**config.mk**
```make
export PLATFORM = asap7
export DESIGN_NAME = imem_loader
export DESIGN_NICKNAME = d
export VERILOG_FILES = /design/src/rtl/imem_loader_pkg.sv /design/src/rtl/word_assembler.sv /design/src/rtl/imem_loader.sv
export SDC_FILE = /design/constraint.sdc
export NUM_CORES = 1
export LEC_CHECK = 0
export BUFFER_PORTS_ARGS = -buffer_cell BUFx2_ASAP7_75t_R
export CORE_ASPECT_RATIO = 0.7
export CORE_MARGIN = 1
export CORE_UTILIZATION = 60
export CORNER = BC
export CTS_BUF_LIST = BUFx16f_ASAP7_75t_R
export DETAILED_ROUTE_END_ITERATION = 6
export GPL_ROUTABILITY_DRIVEN = 0
export PLACE_DENSITY_LB_ADDON = 0.3
export SYNTH_ARGS = -nofsm -noshare
export SYNTH_HDL_FRONTEND = slang
export SYNTH_SLANG_ARGS = --single-unit
```
**constraint.sdc**
```tcl
# times in ps, capacitances in fF
create_clock -name clk -period 310 [get_ports clk]
set_input_delay 0 -clock clk [delete_from_list [all_inputs] [get_ports clk]]
set_output_delay 0 -clock clk [all_outputs]
set_load 1 [all_outputs]
```
**src/rtl/imem_loader_pkg.sv**
```systemverilog
// Shared types and constants for the instruction-memory boot loader.
package imem_loader_pkg;

  typedef enum logic [2:0] {
    IDLE,
    DATA,
    CHECK,
    DONE,
    ERROR
  } state_t;

  localparam int unsigned WORD_BYTES = 4;
  localparam int unsigned CSUM_W     = 8;

endpackage

```
**src/rtl/word_assembler.sv**
```systemverilog
// Big-endian byte-to-word shifter with a byte index that flags the 4th byte of each word.
module word_assembler
  import imem_loader_pkg::*;
(
  input  logic        clk,
  input  logic        reset,
  input  logic [7:0]  byte_in,
  input  logic        shift_en,
  input  logic        clear,
  output logic [31:0] word,
  output logic        word_complete
);

  logic [23:0] r_sr;
  logic [1:0]  r_idx;

  // The three earlier bytes are stored; the 4th comes straight from byte_in so the
  // finished word is available in the same cycle as the final shift.
  assign word          = {r_sr, byte_in};
  assign word_complete = shift_en && (r_idx == 2'(WORD_BYTES - 1));

  always_ff @(posedge clk) begin
    if (reset) begin
      r_sr  <= '0;
      r_idx <= '0;
    end else if (clear) begin
      r_idx <= '0;
    end else if (shift_en) begin
      r_sr  <= {r_sr[15:0], byte_in};
      r_idx <= r_idx + 2'd1;
    end
  end

endmodule

```
**src/rtl/imem_loader.sv**
```systemverilog
// Boot loader: fills instruction memory from a checksummed byte frame and holds the core in reset until it passes.
module imem_loader
  import imem_loader_pkg::*;
#(
  parameter int unsigned ADDR_W = 6
) (
  input  logic              clk,
  input  logic              reset,
  input  logic              rx_valid,
  input  logic [7:0]        rx_data,
  output logic              rx_ready,
  output logic              imem_we,
  output logic [ADDR_W-1:0] imem_addr,
  output logic [31:0]       imem_wd,
  output logic              cpu_reset,
  output logic              done,
  output logic              error
);

  localparam int unsigned CNT_W = ADDR_W + 1;

  state_t r_state;
  state_t w_next;

  logic              w_xfer;
  logic              w_hdr;
  logic              w_shift;
  logic              w_last_word;
  logic [31:0]       w_word;
  logic              w_word_complete;

  logic [CNT_W-1:0]  r_n_words;
  logic [CNT_W-1:0]  r_word_cnt;
  logic [CSUM_W-1:0] r_xor;

  logic              r_we;
  logic [ADDR_W-1:0] r_addr;
  logic [31:0]       r_wd;
  logic              r_cpu_reset;
  logic              r_done;
  logic              r_error;

  assign rx_ready    = (r_state != DONE);
  assign w_xfer      = rx_valid && rx_ready;
  assign w_hdr       = w_xfer && ((r_state == IDLE) || (r_state == ERROR));
  assign w_shift     = w_xfer && (r_state == DATA);
  assign w_last_word = w_word_complete && ((r_word_cnt + CNT_W'(1)) == r_n_words);

  word_assembler u_asm (
    .clk           (clk),
    .reset         (reset),
    .byte_in       (rx_data),
    .shift_en      (w_shift),
    .clear         (w_hdr),
    .word          (w_word),
    .word_complete (w_word_complete)
  );

  always_ff @(posedge clk) begin
    if (reset) begin
      r_state <= IDLE;
    end else begin
      r_state <= w_next;
    end
  end

  always_comb begin
    w_next = r_state;
    unique case (r_state)
      IDLE, ERROR: if (w_xfer) w_next = DATA;
      DATA:        if (w_xfer && w_last_word) w_next = CHECK;
      CHECK:       if (w_xfer) w_next = (rx_data == r_xor) ? DONE : ERROR;
      DONE:        w_next = DONE;
      default:     w_next = IDLE;
    endcase
  end

  always_ff @(posedge clk) begin
    if (reset) begin
      r_n_words   <= '0;
      r_word_cnt  <= '0;
      r_xor       <= '0;
      r_we        <= 1'b0;
      r_addr      <= '0;
      r_wd        <= '0;
      r_cpu_reset <= 1'b1;
      r_done      <= 1'b0;
      r_error     <= 1'b0;
    end else begin
      r_we <= 1'b0;
      if (w_hdr) begin
        r_n_words  <= {1'b0, rx_data[ADDR_W-1:0]} + CNT_W'(1);
        r_word_cnt <= '0;
        r_xor      <= '0;
        r_addr     <= '0;
      end
      if (w_shift) begin
        r_xor <= r_xor ^ rx_data;
        if (w_word_complete) begin
          r_we       <= 1'b1;
          r_addr     <= r_word_cnt[ADDR_W-1:0];
          r_wd       <= w_word;
          r_word_cnt <= r_word_cnt + CNT_W'(1);
        end
      end
      // Status follows the state being entered, so it lands one cycle after the checksum byte.
      r_done      <= (w_next == DONE);
      r_cpu_reset <= (w_next != DONE);
      r_error     <= (w_next == ERROR);
    end
  end

  assign imem_we   = r_we;
  assign imem_addr = r_addr;
  assign imem_wd   = r_wd;
  assign cpu_reset = r_cpu_reset;
  assign done      = r_done;
  assign error     = r_error;

endmodule

```
**asap7_excerpts/config.mk**
```make
# Some lines of asap7/config.mk
# The design's config.mk overrides what is set with ?=.
export DONT_USE_CELLS          = *x1p*_ASAP7* *xp*_ASAP7*
export DONT_USE_CELLS          += SDF* ICG*
export IO_PLACER_H             ?= M4
export IO_PLACER_V             ?= M5
export PLACE_DENSITY ?= 0.60
export MIN_ROUTING_LAYER       ?= M2
export MIN_CLK_ROUTING_LAYER   ?= M4
export MAX_ROUTING_LAYER       ?= M7
```
**asap7_excerpts/tech.lef**
```lef
# Some lines of asap7/lef/asap7_tech_1x_201209.lef
LAYER M2
  TYPE ROUTING ;
  DIRECTION HORIZONTAL ;
  WIDTH 0.018 ;
  PITCH 0.045 0.036 ;
END M2
LAYER M3
  TYPE ROUTING ;
  DIRECTION VERTICAL ;
  PITCH 0.036 ;
  WIDTH 0.018 ;
END M3
LAYER M4
  TYPE ROUTING ;
  DIRECTION HORIZONTAL ;
  PITCH 0.048 ;
  WIDTH 0.024 ;
END M4
LAYER M5
  TYPE ROUTING ;
  DIRECTION VERTICAL ;
  PITCH 0.048 ;
  WIDTH 0.024 ;
END M5
LAYER M6
  TYPE ROUTING ;
  DIRECTION HORIZONTAL ;
  PITCH 0.064 ;
  WIDTH 0.032 ;
END M6
LAYER M7
  TYPE ROUTING ;
  DIRECTION VERTICAL ;
  PITCH 0.064 ;
  WIDTH 0.032 ;
  TYPE ROUTING ;
  DIRECTION VERTICAL ;
END M7
# Some lines of asap7/lef/asap7sc7p5t_28_R_1x_220121a.lef
SITE asap7sc7p5t
  CLASS CORE ;
  SIZE 0.054 BY 0.270 ;
END asap7sc7p5t
```
**asap7_excerpts/setRC.tcl**
```tcl
# Some lines of asap7/setRC.tcl
# Resistance in kohm and capacitance in fF, per um of wire. Final timing uses extracted values instead.
set_layer_rc -layer M2 -resistance 4.62311E-02 -capacitance 1.84542E-01
set_layer_rc -layer M3 -resistance 3.63251E-02 -capacitance 1.53955E-01
set_layer_rc -layer M4 -resistance 2.03083E-02 -capacitance 1.89434E-01
set_layer_rc -layer M5 -resistance 1.93005E-02 -capacitance 1.71593E-01
set_layer_rc -layer M6 -resistance 1.18619E-02 -capacitance 1.76146E-01
set_layer_rc -layer M7 -resistance 1.25311E-02 -capacitance 1.47030E-01
set_wire_rc -signal -resistance 3.23151E-02 -capacitance 1.73323E-01
set_wire_rc -clock -resistance 5.13971E-02 -capacitance 1.44549E-01
```
**asap7_excerpts/cells.lib**
```liberty
/* An excerpt, not the whole library; the values are those that the flow read. It holds, for a
   selection of cell families, the type with the most total area after synthesis (run 1). Some cells
   of the worst setup path after layout (run 1) are included. Delay tables are given for some arcs
   of that path, cut to the rows and columns near its slews and loads. All files have the units and
   conditions of the first. Everything else is left out. */
/* asap7/lib/NLDM/asap7sc7p5t_INVBUF_RVT_FF_nldm_220122.lib.gz */
library (asap7sc7p5t_INVBUF_RVT_FF_nldm_211120) {
  delay_model : table_lookup;
  capacitive_load_unit (1,ff);
  leakage_power_unit : "1pW";
  time_unit : "1ps";
  voltage_unit : "1V";
  nom_temperature : 0;
  nom_voltage : 0.77;
  operating_conditions (PVT_0P77V_0C) {
    process : 1;
    temperature : 0;
    voltage : 0.77;
  }
  lu_table_template (delay_template_7x7_x1) {
    variable_1 : input_net_transition;
    variable_2 : total_output_net_capacitance;
  }
  cell (BUFx3_ASAP7_75t_R) {
    area : 0.08748;
    pin (Y) {
      direction : output;
      function : "A";
      max_capacitance : 92.16;
      timing () {
        related_pin : "A";
        timing_sense : positive_unate;
        timing_type : combinational;
        cell_fall (delay_template_7x7_x1) {
          index_1 ("20, 40, 80");
          index_2 ("11.52, 23.04, 46.08");
          values ( \
            "26.0084, 35.091, 52.977", \
            "30.9357, 40.0614, 57.9568", \
            "37.8172, 47.0131, 64.9496" \
          );
        }
      }
    }
    pin (A) {
      direction : input;
      capacitance : 0.693513;
    }
  }
  cell (INVx1_ASAP7_75t_R) {
    area : 0.04374;
    leakage_power () {
      value : 32.6162;
    }
    pin (Y) {
      direction : output;
      function : "!A";
      max_capacitance : 46.08;
    }
    pin (A) {
      direction : input;
      capacitance : 0.683716;
    }
  }
}
/* asap7/lib/NLDM/asap7sc7p5t_OA_RVT_FF_nldm_211120.lib.gz */
library (asap7sc7p5t_OA_RVT_FF_nldm_211120) {
  cell (OA211x2_ASAP7_75t_R) {
    area : 0.11664;
    leakage_power () {
      value : 109.87;
    }
    pin (Y) {
      direction : output;
      function : "(A1 * B * C) + (A2 * B * C)";
      max_capacitance : 92.16;
    }
    pin (A1) {
      direction : input;
      capacitance : 0.541166;
    }
    pin (A2) {
      direction : input;
      capacitance : 0.570419;
    }
    pin (B) {
      direction : input;
      capacitance : 0.437017;
    }
    pin (C) {
      direction : input;
      capacitance : 0.447261;
    }
  }
}
/* asap7/lib/NLDM/asap7sc7p5t_SIMPLE_RVT_FF_nldm_211120.lib.gz */
library (asap7sc7p5t_SIMPLE_RVT_FF_nldm_250407) {
  lu_table_template (delay_template_7x7) {
    variable_1 : input_net_transition;
    variable_2 : total_output_net_capacitance;
  }
  cell (NAND2x1_ASAP7_75t_R) {
    area : 0.08748;
    cell_leakage_power : 73.0228;
    leakage_power () {
      value : 73.0228;
    }
    pin (Y) {
      direction : output;
      function : "(!A) + (!B)";
      max_capacitance : 46.08;
    }
    pin (A) {
      direction : input;
      capacitance : 1.07898;
    }
    pin (B) {
      direction : input;
      capacitance : 1.08055;
    }
  }
  cell (NAND2x2_ASAP7_75t_R) {
    area : 0.1458;
    pin (Y) {
      direction : output;
      function : "(!A) + (!B)";
      max_capacitance : 92.16;
      timing () {
        related_pin : "A";
        timing_sense : negative_unate;
        timing_type : combinational;
        cell_fall (delay_template_7x7) {
          index_1 ("40, 80");
          index_2 ("1.44, 2.88");
          values ( \
            "8.84472, 11.3247", \
            "9.82737, 13.1816" \
          );
        }
      }
    }
    pin (A) {
      direction : input;
      capacitance : 2.09909;
    }
    pin (B) {
      direction : input;
      capacitance : 2.22176;
    }
  }
  cell (OR3x1_ASAP7_75t_R) {
    area : 0.08748;
    pin (Y) {
      direction : output;
      function : "(A) + (B) + (C)";
      max_capacitance : 46.08;
      timing () {
        related_pin : "C";
        timing_sense : positive_unate;
        timing_type : combinational;
        cell_fall (delay_template_7x7) {
          index_1 ("10, 20, 40");
          index_2 ("2.88, 5.76, 11.52");
          values ( \
            "27.4568, 34.8433, 48.5186", \
            "29.1497, 36.5426, 50.231", \
            "31.9081, 39.4055, 53.1461" \
          );
        }
      }
    }
    pin (A) {
      direction : input;
      capacitance : 0.653695;
    }
    pin (B) {
      direction : input;
      capacitance : 0.613187;
    }
    pin (C) {
      direction : input;
      capacitance : 0.646268;
    }
  }
  cell (XNOR2x2_ASAP7_75t_R) {
    area : 0.16038;
    cell_leakage_power : 154.365;
    leakage_power () {
      value : 154.365;
    }
    pin (Y) {
      direction : output;
      function : "(A * B) + (!A * !B)";
      max_capacitance : 92.16;
    }
    pin (A) {
      direction : input;
      capacitance : 1.08224;
    }
    pin (B) {
      direction : input;
      capacitance : 1.01434;
    }
  }
}
/* asap7/lib/NLDM/asap7sc7p5t_SEQ_RVT_FF_nldm_220123.lib */
library (asap7sc7p5t_SEQ_RVT_FF_nldm_220123) {
  lu_table_template (delay_template_7x7) {
    variable_1 : input_net_transition;
    variable_2 : total_output_net_capacitance;
  }
  cell (DFFHQNx1_ASAP7_75t_R) {
    area : 0.2916;
    leakage_power () {
      value : 150.698;
    }
    pin (QN) {
      direction : output;
      function : "IQN";
      max_capacitance : 46.08;
      timing () {
        related_pin : "CLK";
        timing_sense : non_unate;
        timing_type : rising_edge;
        cell_rise (delay_template_7x7) {
          index_1 ("5, 10");
          index_2 ("2.88, 5.76, 11.52, 23.04");
          values ( \
            "42.5329, 51.6495, 67.6078, 98.0141", \
            "44.0722, 53.2093, 69.1807, 99.5755" \
          );
        }
      }
    }
    pin (CLK) {
      direction : input;
      capacitance : 0.52201;
    }
    pin (D) {
      direction : input;
      capacitance : 0.62135;
    }
    ff (IQN,IQNN) {
      clocked_on : "CLK";
      next_state : "!D";
    }
  }
}
```
# After elaboration in Yosys (flattened, before gate mapping)
# Cells that the tools add are included.
word_totals:
  n_memories: 0
  ff_bits: 93
  latchBits: 0
  mem_bits_rw: 0
  out_inout_bits: 43
  inputBits: 11
  romBits: 0
  wordCells: 57
op_classes:
  n_eq_ne: 11
  multipliers: 0
  div: 0
  shift: 0
  n_lt_le_gt_ge: 0
  n_reduce_logical: 14
  add_sub_neg: 3
  n_bitwise: 3
  n_mux: 14
ops:
  columns: ["operator", "n"]
  rows:
  - ["$mux 7", 3]
  - ["$mux 6", 3]
  - ["$mux 8", 2]
  - ["$mux 3", 4]
  - ["$pmux 3 s4", 1]
  - ["$eq 3x2->1 const B", 3]
  - ["$eq 8x8->1", 1]
  - ["$xor 8x8->8", 1]
  - ["$add 6x1->7 const B", 1]
  - ["$add 7x1->7 const B", 1]
  - ["$eq 7x7->1", 1]
  - ["$eq 3x3->1 const B", 2]
  - ["$logic_and 1x1->1", 6]
  - ["$ne 3x2->1 const B", 2]
  - ["$reduce_or 2->1", 3]
  - ["$reduce_and 2->1", 2]
  - ["$eq 3x1->1 const B", 1]
  - ["$logic_not 3->1", 1]
  - ["$add 2x1->2 const B", 1]
  - ["$eq 2x2->1 const B", 1]
  - ["$not 1->1", 2]
  - ["$reduce_bool 2->1", 1]
  - ["$logic_or 1x1->1", 1]
  - ["$mux 1", 1]

# Longest topological paths before layout
# Gate-level depths: netlist (run 1).
depth:
  word_depth: 9
  ltp_mapped: 10

# By module
# Synthesis (run 1) repeated with hierarchy kept, for this count alone.
hier_totals:
  hier_cells: 492
  hier_area_um2: 63.846
modules_own_cells:
  columns: ["module", "area_each_um2", "seq_area_each_um2", "cells_per_inst", "instances"]
  rows:
  - ["imem_loader", 47.239, 19.246, 364, 1]
  - ["word_assembler", 16.607, 7.582, 128, 1]

# Least setup slack after synthesis (run 1)
# No wires, ideal clock.
synth_path:
  kind: "register to register"
  from: "reg r_word_cnt[1]"
  to: "reg r_state[0]"
  path_slack_ps: 101.2
  setup_time_ps: 7.1
  n_path_buf: 1
  path_stages_with_launch: 8
  t_arrival_ps: 201.7
  cell_sequence: "DFFHQNx1 BUFx3 OR4x1 OR3x1 XNOR2x2 NAND2x1 OR5x1 AO21x2"
synth_between:
  elab_chain_cells: 6
synth_rtl:
  columns: ["item", "line", "source"]
  rows:
  - ["start, declared", "imem_loader.sv:33", "logic [CNT_W-1:0] r_word_cnt;"]
  - ["start signal, assigned", "imem_loader.sv:103", "r_word_cnt <= r_word_cnt + CNT_W'(1);"]
  - ["$add 7x1->7", "imem_loader.sv:47", "assign w_last_word = w_word_complete && ((r_word_cnt + CNT_W'(1)) == r_n_words);"]
  - ["$eq 7x7->1", "imem_loader.sv:47", null]
  - ["$logic_and 1x1->1", "imem_loader.sv:47", null]
  - ["$logic_and 1x1->1", "imem_loader.sv:71", "DATA: if (w_xfer && w_last_word) w_next = CHECK;"]
  - ["$mux 3", "imem_loader.sv:71", null]
  - ["$pmux 3 s4", "imem_loader.sv:69", "unique case (r_state)"]
  - ["end signal, assigned", "imem_loader.sv:63", "r_state <= w_next;"]
  - ["end, declared", "imem_loader.sv:22", "state_t r_state;"]
# No other way between the ends.
# A chain may end at the register's enable or synchronous reset.

# Worst setup path in the final report (run 1)
layout_path:
  from: "reg r_state[1]"
  to: "reg r_xor[0]"
layout_between:
  elab_chain_cells: 4
layout_rtl:
  columns: ["item", "line", "source"]
  rows:
  - ["$ne 3x2->1, or another cell as far along", "imem_loader.sv:43", "assign rx_ready = (r_state != DONE);"]
  - ["$logic_and 1x1->1 / $logic_or 1x1->1 (equally long branches)", "imem_loader.sv:44, imem_loader.sv:45", null]
  - ["$logic_and 1x1->1 (on tied branches)", "imem_loader.sv:46, imem_loader.sv:45", null]
  - ["$mux 8 / $reduce_bool 2->1 (equally long branches)", null, null]
  - ["end signal, assigned", "imem_loader.sv:98", "r_xor <= r_xor ^ rx_data;"]
  - ["end, declared", "imem_loader.sv:34", "logic [CSUM_W-1:0] r_xor;"]
# Parallel ways exist; a longest one is shown, timed or not.

# Cells and area after synthesis (run 1), for the excerpt's cell types
synth_cells_by_type:
  columns: ["lib_cell", "n", "total_area_um2"]
  rows:
  - ["DFFHQNx1", 92, 26.827]
  - ["OA211x2", 70, 8.165]
  - ["NAND2x1", 67, 5.861]
  - ["XNOR2x2", 20, 3.208]
  - ["INVx1", 68, 2.974]
  - ["OR3x1", 11, 0.962]
  - ["BUFx3", 6, 0.525]
  - ["NAND2x2", 2, 0.292]
  - ["other types (19)", 117, 11.504]
  - ["total", 453, 60.317]

# Worst setup path after layout (run 1), arc by arc
# With extracted wires. A load is pins plus wire; the timer also models wire resistance, so a delay can differ from the table's value at that load.
layout_path_start:
  kind: "register to register"
  launch_clock_arrival_ps: 36.8
layout_arcs:
  columns: ["lib_cell", "arc", "edge_in_out", "wire_delay_in_ps", "input_transition_ps", "load_cap_fF", "cell_delay_ps", "t_out_ps"]
  rows:
  - ["DFFHQNx1", "CLK -> QN", "rise -> rise", 0.0, 9.2, 7.48, 57.5, 94.3]
  - ["NAND2x2", "A -> Y", "rise -> fall", 0.5, 53.4, 1.45, 9.2, 104.0]
  - ["OR3x1", "C -> Y", "fall -> fall", 0.1, 11.6, 4.46, 31.5, 135.6]
  - ["BUFx3", "A -> Y", "fall -> fall", 0.4, 28.4, 34.60, 42.2, 178.1]
  - ["NAND2x1", "A -> Y", "fall -> rise", 7.9, 70.5, 12.22, 60.7, 246.7]
  - ["OAI21x1", "B -> Y", "rise -> fall", 1.7, 88.0, 0.61, 15.0, 263.4]
  - ["OA211x2", "A2 -> Y", "fall -> fall", 0.0, 19.1, 0.73, 25.0, 288.4]
layout_path_end:
  t_arrival_ps: 288.5
  required_time_ps: 342.4
  path_slack_ps: 53.9

==> flow_results.org, run 1 <==
** Route
- Total DRC errors in the routed layout :: 0
- Number of iterations in the first detailed-routing pass :: 4
- Total wire length :: 1060 microns
- WL/cell :: roughly 1.9 microns
- In the routed layout, each cell is associated on average with a via count of approximately 7.
- Vias :: 4030
- The detailed router finished its first iteration with 72 violations.
- Final antenna-violating net count :: 0

** Setup path
- In this run the critical register-to-register path is launched from r_state[1]$_SDFF_PP0_.
- FF-to-FF setup slack :: 54 ps
- The worst register-to-register path ends at r_xor[0]$_SDFFE_PP0P_.
- In this run the worst path has a maximum fanout of 34.
- Kind of start point of the critical path :: register
- CP Capture Type :: register
- The setup path with the least slack is of type register to register.
- Arr. time, crit path :: 288 ps
- At the worst endpoint, the required time is 342 ps.
- Crit path launch :: r_state[1]$_SDFF_PP0_
- FF-to-FF path depth :: 6

** Yosys
- Gate count of the mapped netlist :: ~450
- Number of nets produced by synthesis :: ~460
- Adder and majority cell fraction of the synthesized area :: 0%
- Most frequently used flop master after synthesis :: DFFHQNx1
- Summed over its instances, the top area cell type makes up 44.5% of the synthesized netlist area.
- Warning count from the yosys run :: 1
- Dominant cell type by area after synthesis :: DFFHQNx1
- Fraction of registers with async set or reset after synthesis :: 0%
- The synthesized netlist occupies a cell area of around 60 sq um.
- After synthesis the netlist holds a flip-flop and latch count of 92.
- Xor/xnor share of the synthesized area :: 6.38%
- Summing the areas of all and, or, nand and nor instances in the mapped netlist gives 16.9% of the synthesized area.
- Cell with the most instances after synthesis :: DFFHQNx1
- Area fraction in compound gates after synthesis :: 22.1%
- After synthesis, flip-flops and latches occupy ~44% of the total area.
- After synthesis, the mean cell area works out to 0.133 sq um.
- Unique masters post-synth :: 27
- Yosys attributes the largest share of cell area to DFFHQNx1 (44%), OA211x2 (14%), NAND2x1 (9.7%).
- After synthesis, the largest family of logic cells by area is compound AO/OA/AOI/OAI gates.
- By count the netlist is led by DFFHQNx1 (92), OA211x2 (70), INVx1 (68), NAND2x1 (67), BUFx2 (29).

** Floorplan
- For this configuration, the core starts out at a cell density of between 60% and 70%.
- Floorplan die area :: around 150 sq um
- The total area inside the core boundary comes to 96.7 sq um.
- Y dimension of the die :: 10.4 microns
- Horizontal die dimension :: ~14 microns
- Count of pins on the block boundary :: 54
- Row generation in the floorplan step produced 30 rows.

** Power and ir drop
- Total Power :: 1.06 mW
- IR Drop Worst-Case VDD :: 0.00501 V
- Static Leak :: ~46 nW
- Power density of the placed cells :: 15700 mW/mm^2

** GRT
- For this run the aggregate overflow at the end of global routing stands at 0.
- In the global route stage, overall resource usage came out at a little under a tenth.
- The first global-routing pass estimated 1720 microns of wire.
- The number of global-route vias before repair was 3560.
- Largest net degree at the start of global routing :: between 50 and 60

** Worst hold path
- Hold path startpoint :: rx_data[7]
- Along the worst hold path, the cell count comes to 3.
- End point of the most critical hold path :: u_asm.r_sr[7]$_SDFFE_PP0P_
- The worst hold path belongs to the class input port to register.

** STA
- Clock skew after layout :: 3.28 ps
- After routing, the total negative slack on setup checks comes to 0 ps.
- Count of endpoints failing hold in the final timing report :: 0
- The final-report max-slew violation count is 0.
- Final Setup Violations :: 0
- The clock period could shrink to ~260 ps.
- Post-route clock period utilization :: around 83%
- Measured against its own limit, the worst slew margin works out to 53.0%.
- For this run, the top clock speed supported by timing is slightly below 4000 MHz.
- RSZ-0062 raised after global routing :: no
- Hold timing on the final database bottoms out at a slack of 2.55 ps.
- Measured slew at the worst slew-check pin :: about 150 ps

** CTS
- TritonCTS clock tree :: done
- Clock tree root driver cell :: BUFx16f
- The H-tree generated during clock tree synthesis spans 3 levels.
- TritonCTS Sinks :: 92
- The longest clock path from root to sink contains 2 buffers.
- Clock-pin slew was measured on the worst setup and hold paths at 9 ps.
- At the later pin of the worst-skew pair, clock insertion delay measures between 30 and 40 ps.
- Clock tree synthesis inserted a total of 9 buffers.
- Total setup buffers inserted after CTS :: 0

** Placed design
- In this run the tool buffered the top-level ports with 53 buffer cells.
- The wire-length estimate of the detail-placed layout is approximately 750 microns.
- Counting tap cells, the placed design contains a total of about 530 instances.

** Layout
- Fraction of layout cells with a size suffix above 1 :: 40.1%
- NumNets Final :: 505
- Ant diodes :: 0
- From synthesis to final layout, the design area changed by 12.2%.
- At the end of the flow the core is filled with cells to 70.0%.
- The finished layout holds 559 standard cells, fillers aside.

** Flow run
- Max-cap violations in this run came to 0.

** Outcome
- Outcome :: finished clean
==> report_power, final <==
| group | leakage (nW) | switching, mW | internal [mW] |
|---|---|---|---|
| sequential | 15.1 | 0.0163 | 0.474 |
| combinational | 27.9 | 0.0529 | 0.0531 |
| clock | 3.29 | 0.190 | 0.275 |
==> area by class of cell <==
type                            instances  area [sq um]
Tap cell                               60          1.75
Clock buffer                            9          2.89
Multi-Input combinational cell        254          27.5
Timing Repair Buffer                   68          5.13
Sequential cell                        92          26.8
Inverter                               69          3.03
Clock inverter                          7         0.525
Fill cell                             479          29.0
==> through the flow <==
step / instance area (sq um) / setup WS, ps
finish: 67.7 / 53.9
global route: 67.7 / 49.8
CTS: 67.7 / 61.6
detailed placement: 63.5 / 58.6
global placement: 63.5 / 62.8
floorplan: 60.3 / 101
==> metal layers <==
layer | routed length (microns) | part of all wire, % | track usage (%)
M2 | 432 | 41 | 23.6
M3 | 453 | 43 | 15.3
M4 | 150 | 14 | 3.93
M5 | 26 | 2.4 | 2.53
M6 | 0 | 0 | 0
M7 | 0 | 0 | 0
==> worst max-delay path, stage by stage, from the launching register on <==
cell      delay [ps]
DFFHQNx1          58
NAND2x2            9
OR3x1             31
BUFx3             42
NAND2x1           61
OAI21x1           15
OA211x2           25
==> placed cells by master (no fill, tap or decap), drive strengths merged <==
cell / Yosys / layout
DFFHQN: 92 / 92
BUF: 38 / 77
INV: 69 / 76
OA211: 70 / 70
NAND2: 69 / 69
XNOR2: 20 / 20
AO21: 15 / 15
OAI21: 12 / 12
OR3: 12 / 12
OR2: 8 / 8
AND3: 8 / 8
AOI21: 8 / 8
NOR2: 6 / 6
OA21: 6 / 6
OAI22: 6 / 6
XOR2: 4 / 4
AND4: 3 / 3
OR4: 2 / 2
OR5: 2 / 2
AND2: 2 / 2
NOR3: 1 / 1
==> flip-flops by register name, summed over array words and instances, names as in the netlist <==
| register | cells |
|---|---|
| r_word_cnt | 7 |
| r_n_words | 7 |
| imem_we | 1 |
| imem_addr | 6 |
| cpu_reset | 1 |
| r_xor | 8 |
| r_state | 3 |
| imem_wd | 32 |
| done | 1 |
| u_asm.r_sr | 24 |
| u_asm.r_idx | 2 |
==> how the worst max path moves through the flow <==
stage / endpoint / slack [ps] / cells past startpoint
after global placement: r_xor[6]$_SDFFE_PP0P_ / 63 / 6
after detailed placement: r_xor[5]$_SDFFE_PP0P_ / 59 / 6
final: r_xor[0]$_SDFFE_PP0P_ / 54 / 6
after floorplan: r_state[0]$_SDFF_PP0_ / 101 / 7
after global routing: r_xor[0]$_SDFFE_PP0P_ / 50 / 6
after CTS: r_xor[0]$_SDFFE_PP0P_ / 62 / 6
==> timing repair <==
action	CTS	global route
hold buffers	11	0
endpoints found under the hold margin	25	0
resized for setup	0	0
==> logic make-up after synthesis <==
logic type / Yosys count
and+or+nand+nor: 113
buffers and inverters: 107
DFF: 92
xor gates and xnor gates: 24
AOI/OAI and AO/OA: 117
No activity file was read; power rests on OpenSTA's default activity.
==> inputs of run 2 (changes only) <==
CORE_UTILIZATION = 53   (was 60)
clock period = 210 ps   (was 310 ps; I/O delays follow)
==> run 2 against run 1 <==
Effect of this change: non-clock buffer count rose by 19; wire length barely moved; sequential share of layout area fell by 1.3 points; clock power rose by 52%; fmax rose by 28%; core utilization fell by 6.2 points; hold slack got worse by 0.18 ps; flip-flop and latch count did not move; largest power group unchanged.
==> flow_results.org, run 2 (synthesized netlist as in run 1, its figures left out) <==
** Layout
- The area of combinational cells with multiple inputs came to 27.5 sq um (unchanged).
- The layout cell share with drive strength beyond 1 is 42.1% (+2.0 points).
- Most common cell after layout, fill and taps aside :: DFFHQNx1
- Commonest cells after routing, fill and taps aside :: DFFHQNx1 (92), OA211x2 (70), INVx1 (69)
- The net count reported at finish was 524 (+3.8%).
- Number of flip-flops under the largest register name :: 32 (unchanged)
- Final Util :: 63.8% (-6.2 points)
- The area growth from synthesis to layout is 16.0%.
- Fillers :: 548 (+14%)
- Sequential cell area :: 26.8 sq um (unchanged)
- The total inserted antenna cells came to 0 (unchanged).

** Power and ir drop
- Total Power :: 1.59 mW (+50%)
- Share of power burned in the clock network :: 44.5% (+0.7 points)
- The part of the total power dissipated in sequential elements is 45.4% (-0.8 points).
- Switching part of the total power :: 25.0% (+0.61 points)
- The power density relative to cell area came to 22700 mW/mm^2 (+45%).
- Switching component of the power :: 0.398 mW (+54%)
- Static Leak :: 49.2 nW (+6.3%)
- Combinational cell fraction of total power :: 10.1% (about the same)
- Power Internal :: 1.19 mW (+49%)
- The peak ir drop on the vdd network is 0.00940 V (+88%).

** Placed design
- Detailed-placement wirelength estimate :: 756 microns (+1.3%)
- The number of buffer cells added on primary ports came to 53 (unchanged).

** Worst hold path
- The tightest min-delay check is of the input port to register type.

** Setup path
- The number of cells traversed by the worst register-to-register path is 7 (+1).
- The highest net fanout along the worst path came to 5 (-85%).
- CP max-delay cell :: DFFHQNx1
- Kind of start point of the critical path :: register
- The worst setup slack for register-to-register paths came to 11 ps (-43 ps).
- Delay of the slowest cell on the worst path :: 40 ps (-20 ps)
- CP Capture Type :: register
- The worst setup path is of the register to register kind.
- Capturing point of the worst reg2reg path :: r_state[0]$_SDFF_PP0_
- The arrival time of the worst setup path is 232 ps (-57 ps).
- The endpoint required time on the critical path was 242 ps (-100 ps).
- Cells traversed along the worst timing path :: BUFx3 -> OR3x1 -> XNOR2x2 -> AO21x1 -> OAI21x1 -> OR5x1 -> AO21x2
- Worst setup path end :: r_state[0]$_SDFF_PP0_
- RR Startpoint :: r_word_cnt[1]$_SDFF_PP0_
- Crit path launch :: r_word_cnt[1]$_SDFF_PP0_

** Floorplan
- The die outline height was 10.9 microns (+5.2%).
- The number of placement rows came to 32 (+6.7%).
- Floorplan die area :: 161 sq um (+11%)
- The die boundary width is 14.8 microns (+5.5%).
- The effective utilization at floorplan was 55.0% (-7.4 points).
- The I/O pin total came to 54 (unchanged).
- The core area was 110 sq um (+13%).

** CTS
- TritonCTS built the clock tree.
- Clock buffer count from CTS :: 9 (unchanged)
- Number of cells upsized or downsized after cts :: 0 (unchanged)
- Maximum level of the CTS H-tree :: 3 (unchanged)
- The number of clock sinks is 92 (unchanged).
- CTS placed an instance of BUFx16f at the clock tree root.
- Worst skew pair latency :: 38 ps (about the same)
- Reg clk slew, reported paths :: 12 ps (+2 ps)
- Max Root-Sink Buffers :: 2 (unchanged)

** Route
- Total routed wire length on the M2 layer :: 462 microns (+6.9%)
- The remaining antenna violation count after routing was 0 (unchanged).
- The routed via count came to 4023 (-0.17%).
- The M4 routed wirelength came to 126 microns (-16%).
- The final routed wire length divided by cell count came to 1.82 microns (-4.0%).
- Initial drt markers :: 100 (+39%)
- Number of iterations in the first detailed-routing pass :: 4 (unchanged)
- The via-per-instance ratio was 6.91 (-4.1%).
- Total DRC errors in the routed layout :: 0 (unchanged)
- The routed length on M3 was 444 microns (-2.0%).
- Total wire length :: 1060 microns (about the same)

** STA
- Maximum achievable frequency :: 5010 MHz (+28%)
- RSZ-0062 raised after global routing :: no
- The final-report hold violation count came to 0 (unchanged).
- Max-slew violations :: 0 (unchanged)
- Clock skew after layout :: 3.10 ps (-0.183 ps)
- Final min period :: 199 ps (-56.6 ps)
- The number of setup violations in the final report came to 0 (unchanged).
- Post-route clock period utilization :: 95.0% (+12 points)
- Measured slew at the worst slew-check pin :: 111 ps (-39.0 ps)
- The headroom to the max-slew limit came to 65.2% (+12 points).
- The sum of negative setup slack came to 0 ps (unchanged).

** GRT
- Global-route congestion overflow total :: 0 (unchanged)
- Total Routing Usage GR :: 8.30% (-0.90 points)
- The maximum number of pins on one net before global-route repair came to 75 (+29%).
- Via count of the first global-routing pass :: 3694 (+3.8%)
- The first-pass GRT wire length was 1730 microns (+0.76%).

** Outcome
- The flow ran to the end, and the final reports show no timing, DRC or antenna violations.

** Flow run
- The reported max-cap violation count came to 0 (unchanged).
run 2: per-stage QoR:
step | worst slack [ps] | hold WS [ps] | std cells | instance area, sq um
global placement | 14.4 | 25.8 | 555 | 65.4
finish | 10.6 | 2.36 | 582 | 69.9
detailed placement | 12.3 | 25.9 | 555 | 65.4
CTS | 12.1 | 1.29 | 582 | 69.9
floorplan | 1.16 | 3.60 | 453 | 60.3
global route | 5.72 | 3.43 | 582 | 69.9
run 2: worst min path at each step:
stage / startpoint / endpoint / slack (ps) / cells past startpoint
6_report: rx_data[7] / u_asm.r_sr[7]$_SDFFE_PP0P_ / 2 / 3
5_1_grt: rx_data[7] / u_asm.r_sr[7]$_SDFFE_PP0P_ / 3 / 3
4_1_cts: rx_data[7] / u_asm.r_sr[7]$_SDFFE_PP0P_ / 1 / 3
3_5_place_dp: reset / r_word_cnt[2]$_SDFF_PP0_ / 26 / 2
3_3_place_gp: reset / r_word_cnt[2]$_SDFF_PP0_ / 26 / 2
2_1_floorplan: reset / u_asm.r_idx[0]$_SDFFE_PP0P_ / 4 / 2
run 2: area by class of cell:
type	count	share of cell area, %
multi-input combinational	254	39.3
sequential	92	38.4
timing repair buffer	87	9.96
inverter	69	4.34
clock buffer	9	4.13
tap	64	2.67
clock inverter	7	1.21
run 2: power groups by stage:
stage                     logic [mW]  registers (mW)  clock network (mW)
after floorplan                0.139           0.738                   0
after global placement         0.153           0.740                   0
after detailed placement       0.155           0.740                   0
after CTS                      0.160           0.723               0.712
after global routing           0.167           0.723               0.729
final                          0.160           0.722               0.707
run 2: critical path: cells and delay by family (launching register included):
family	cells	cell delay, ps
xor gates and xnor gates	1	25
buffers and inverters	1	20
AOI/OAI and AO/OA	3	43
DFF	1	40
and+or+nand+nor	2	65
run 2: per-layer routing:
metal | part of all wire, % | GRT usage (%)
M2 | 44 | 22.4
M6 | 0 | 0
M3 | 42 | 13.4
M7 | 0 | 0
M5 | 2.5 | 2.26
M4 | 12 | 3.22
run 2: timing repair:
action,in CTS,in global routing
hold endpoints to repair,25,0
hold buffers,11,0
setup buffers,0,0
setup endpoints to repair,0,0
==> inputs of run 3 (changes only) <==
ABC_AREA = 1   (was default)
MAX_ROUTING_LAYER = M5   (was default)
SYNTH_HIERARCHICAL = 1   (was default)
SYNTH_MINIMUM_KEEP_SIZE = 0   (was default)
==> run 3 against run 2 <==
Effect of this change: the run now ends with setup timing unresolved; combinational power shrank 16%; setup slack lost 21 ps; critical path depth grew 9; first-iteration DRC count shrank 3.0%; wire length grew 14%; hold slack is essentially flat; fmax shrank 9.5%; critical path type unchanged; largest power group unchanged; highest routed layer unchanged.
==> flow_results.org, run 3 <==
** Yosys
- Area fraction in compound gates after synthesis :: 27.2% (+5.1 points)
- Xor/xnor share of the synthesized area :: 4.09% (-2.3 points)
- The number of synthesized register bits came to 92 (unchanged).
- Adder and majority cell fraction of the synthesized area :: 0% (unchanged)
- Fraction of synthesized cell area taken by the top area cell type :: 40.3% (-4.2 points)
- Post-synthesis cell area :: 66.6 sq um (+10%)
- Unique masters post-synth :: 32 (+19%)
- Post-Syn Area per Cell :: 0.130 sq um (-2.5%)
- The post-synthesis cell count was 513 (+13%).
- Post-synthesis share of cell area spent on and, or, nand and nor gates :: 16.5% (-0.40 points)
- Largest cells by area after synthesis :: DFFHQNx1 (40%), OA21x2 (11%), AOI21x1 (6.1%)
- Number of nets produced by synthesis :: 524 (+13%)
- Most frequently used flop master after synthesis :: DFFHQNx1
- Sequential area share after synthesis :: 40.3% (-4.2 points)
- Dominant combinational cell family by area after synthesis :: compound AO/OA/AOI/OAI gates
- DFFHQNx1 is the most common cell in the netlist.
- Warning count from the yosys run :: 33 (+32)
- Post-synth top cells :: DFFHQNx1 (92), INVx1 (85), OA21x2 (70), AOI21x1 (35), OAI21x1 (33)
- Dominant cell type by area after synthesis :: DFFHQNx1
- Fraction of registers with async set or reset after synthesis :: 0% (unchanged)

** GRT
- The first-pass GRT wire length was 1960 microns (+13%).
- Largest net degree at the start of global routing :: 38 (-49%)
- The overall track demand over capacity in global routing was 11.3% (+3.0 points).
- The total overflow reported by the global router came to 0 (unchanged).
- The number of global-route vias before repair came to 4131 (+12%).

** Layout
- The total area of sequential cells is 26.8 sq um (about the same).
- Most common cell after layout, fill and taps aside :: DFFHQNx1
- Ant diodes :: 0 (unchanged)
- Design area :: 77.6 sq um (+11%)
- The top cell types in the final layout, fill and taps aside, are DFFHQNx1 (91), INVx1 (87), OA21x2 (70).
- The area growth from synthesis to layout is 16.5%.
- The net count reported at finish is 603 (+15%).
- Fraction of layout cells with a size suffix above 1 :: 45.4% (+3.3 points)
- Combined area of the multi-input logic cells :: 32.4 sq um (+18%)
- Final Util :: 63.4% (-0.41 points)
- Fillers :: 614 (+12%)
- The number of flip-flops in the largest register is 32 (unchanged).

** Setup path
- FF-to-FF setup slack :: -10 ps (-21 ps)
- CP Class :: register to register
- Kind of start point of the critical path :: register
- Walking the worst path, the cells encountered are INVx1 -> OR3x1 -> NOR2x2 -> NAND2x2 -> NOR2x2 -> OAI21x1 -> NOR2x1 -> INVx1 -> NOR2x1 -> NAND2x1 -> NOR2x1 -> NAND2x1 -> INVx1 -> NAND2x1 -> OAI21x1 -> AOI21x1.
- Crit path launch :: r_state[1]$_SDFF_PP0_
- The worst stage delay on the critical path came to 39 ps (-2 ps).
- STA classifies the critical path endpoint as a register.
- Family with the most delay on the worst path :: simple AND/OR/NAND/NOR gates
- RR Startpoint :: r_state[1]$_SDFF_PP0_
- Arr. time, crit path :: 246 ps (+14 ps)
- Required time reported for the critical path endpoint :: 235 ps (-7 ps)
- The highest net fanout along the worst path was 3 (-2).
- The slowest stage of the critical path is the DFFHQNx1 cell.
- The worst path buffer plus inverter count was 3 (+2).

** CTS
- TritonCTS clock tree :: done
- The clock latency at the later pin of the worst-skew pair is 38 ps (about the same).
- The maximum buffer depth of the clock tree was 2 (unchanged).
- Clock buffer count from CTS :: 9 (unchanged)
- The root buffer cell chosen for the clock tree is BUFx16f.
- The depth of the CTS H-tree is 3 (unchanged).
- The number of clock sinks was 92 (unchanged).
- Reg clk slew, reported paths :: 9 ps (-3 ps)

** Route
- Final antenna-violating net count :: 0 (unchanged)
- Vias :: 4420 (+9.9%)
- Total routed wire length on the M2 layer :: 537 microns (+16%)
- WL/cell :: 1.82 microns (about the same)
- Total DRC errors in the routed layout :: 0 (unchanged)
- The violation count after the first detailed-route iteration came to 97 (-3.0%).
- The M4 routed wirelength came to 94 microns (-25%).
- Number of iterations in the first detailed-routing pass :: 2 (-2)
- Total length of routed M3 wires :: 541 microns (+22%)
- Via/cell ratio :: 6.67 (-3.6%)
- Total wire length :: 1210 microns (+14%)

** STA
- The minimum setup slack in the final design came to -10.5 ps (-21.0 ps).
- The final-report hold violation count is 0 (unchanged).
- The final worst hold slack came to 2.40 ps (+0.0336 ps).
- Post-route clock period utilization :: 105% (+10 points)
- The minimum clock period after layout is 220 ps (+21.0 ps).
- Slew headroom :: 69.1% (+3.9 points)
- Max-slew violations :: 0 (unchanged)
- Clock skew after layout :: 3.14 ps (+0.0375 ps)
- Measured slew at the worst slew-check pin :: 98.9 ps (-12.5 ps)
- The peak clock frequency supported by timing came to 4540 MHz (-9.5%).
- Final Setup Violations :: 25 (+25)
- Setup repair after global routing could not meet its margin everywhere.

** Power and ir drop
- The peak ir drop on the vdd network is 0.00626 V (-33%).
- Static Leak :: 56.3 nW (+14%)
- The sum of internal, switching and leakage power is 1.48 mW (-7.1%).
- The power density relative to cell area is 19000 mW/mm^2 (-16%).

** Outcome
- Outcome :: finished, violations left
- The checks that failed: setup timing.

** Worst hold path
- The startpoint identified for the worst hold timing path is rx_data[2].
- The tightest min-delay check is of the input port to register type.

** Floorplan
- Number of placement rows :: 34 (+6.3%)
- The full die area was 175 sq um (+8.7%).
- Initial core utilization :: 54.4% (-0.61 points)
- The die boundary width was 15.4 microns (+4.4%).
- The core area came to 122 sq um (+12%).
- Y dimension of the die :: 11.4 microns (+4.2%)
- The I/O pin total is 54 (unchanged).

** Placed design
- Port Buffers :: 53 (unchanged)
- Placed Instance Area :: 71.9 sq um (+9.9%)
- Detailed-placement wirelength estimate :: 823 microns (+8.9%)

** Flow run
- The reported max-cap violation count came to 0 (unchanged).
## run 3: cell types whose count changed after synthesis, moves of 14 or more
cell,before,now
OAI21x1,12,33
AOI21x1,8,35
NAND2x2,2,20
OA211x2,70,3
AND2x2,2,17
OA21x2,6,70
AO32x1,0,14
INVx1,68,85
NAND2x1,67,18
## run 3: per-stage QoR
stage | std cells | setup WS (ps) | TNS (ps)
5_1_grt | 663 | -20.2 | -192
2_1_floorplan | 513 | -22.3 | -189
4_1_cts | 654 | -8.82 | -11.1
6_report | 663 | -10.5 | -108
3_5_place_dp | 622 | -6.17 | -7.64
3_3_place_gp | 622 | -1.30 | -1.30
## run 3: final cells by class
| cell class | instances | area share (%) |
|---|---|---|
| multi-input cells | 287 | 41.7 |
| flip-flops and latches | 92 | 34.6 |
| repair buffers | 101 | 11.0 |
| inverters | 101 | 6.09 |
| clock buffers | 9 | 3.72 |
| well taps | 68 | 2.55 |
| clock inverters | 5 | 0.357 |
## run 3: worst reg2reg max path, stage delays in order (launching register included)
cell and delay [ps]:
DFFHQNx1 39, INVx1 12, OR3x1 19, NOR2x2 12
NAND2x2 12, NOR2x2 11, OAI21x1 9, NOR2x1 9
INVx1 8, NOR2x1 8, NAND2x1 10, NOR2x1 9
NAND2x1 12, INVx1 8, NAND2x1 11, OAI21x1 9
AOI21x1 11
## run 3: metal layers
layer	global-route usage (%)	share of wire, %	vias to the layer above
M7	-	0	-
M6	-	0	0
M5	2.47	2.9	0
M4	2.81	7.8	39
M3	15.7	45	210
M2	21.4	44	2383
M1	-	-	1788
## run 3: worst paths after layout
path / endpoint / depth (start not counted)
max: r_state[0]$_SDFF_PP0_ / 16
min: r_n_words[2]$_SDFFE_PP0P_ / 4
max reg2reg: r_state[0]$_SDFF_PP0_ / 16
min reg2reg: r_n_words[0]$_SDFFE_PP0P_ / 1
## run 3: cell families after synthesis
group | after synthesis
DFF | 92
buffers and inverters | 137
and+or+nand+nor | 100
AOI/OAI and AO/OA | 167
xor gates and xnor gates | 17
## run 3: what timing repair did
item,4_1_cts,5_1_grt
setup buffers,2,5
gates resized for setup,0,6
gates cloned,0,4
hold buffers,16,0
hold endpoints to repair,19,0
endpoints found under the setup margin,2,29
pin swaps,5,21
## run 3: power breakdown
part	switching (mW)	internal, mW	leakage (nW)
sequential	0.00675	0.678	15.1
combinational	0.0831	0.0507	38.1
clock	0.261	0.396	3.08
total	0.351	1.12	56.3
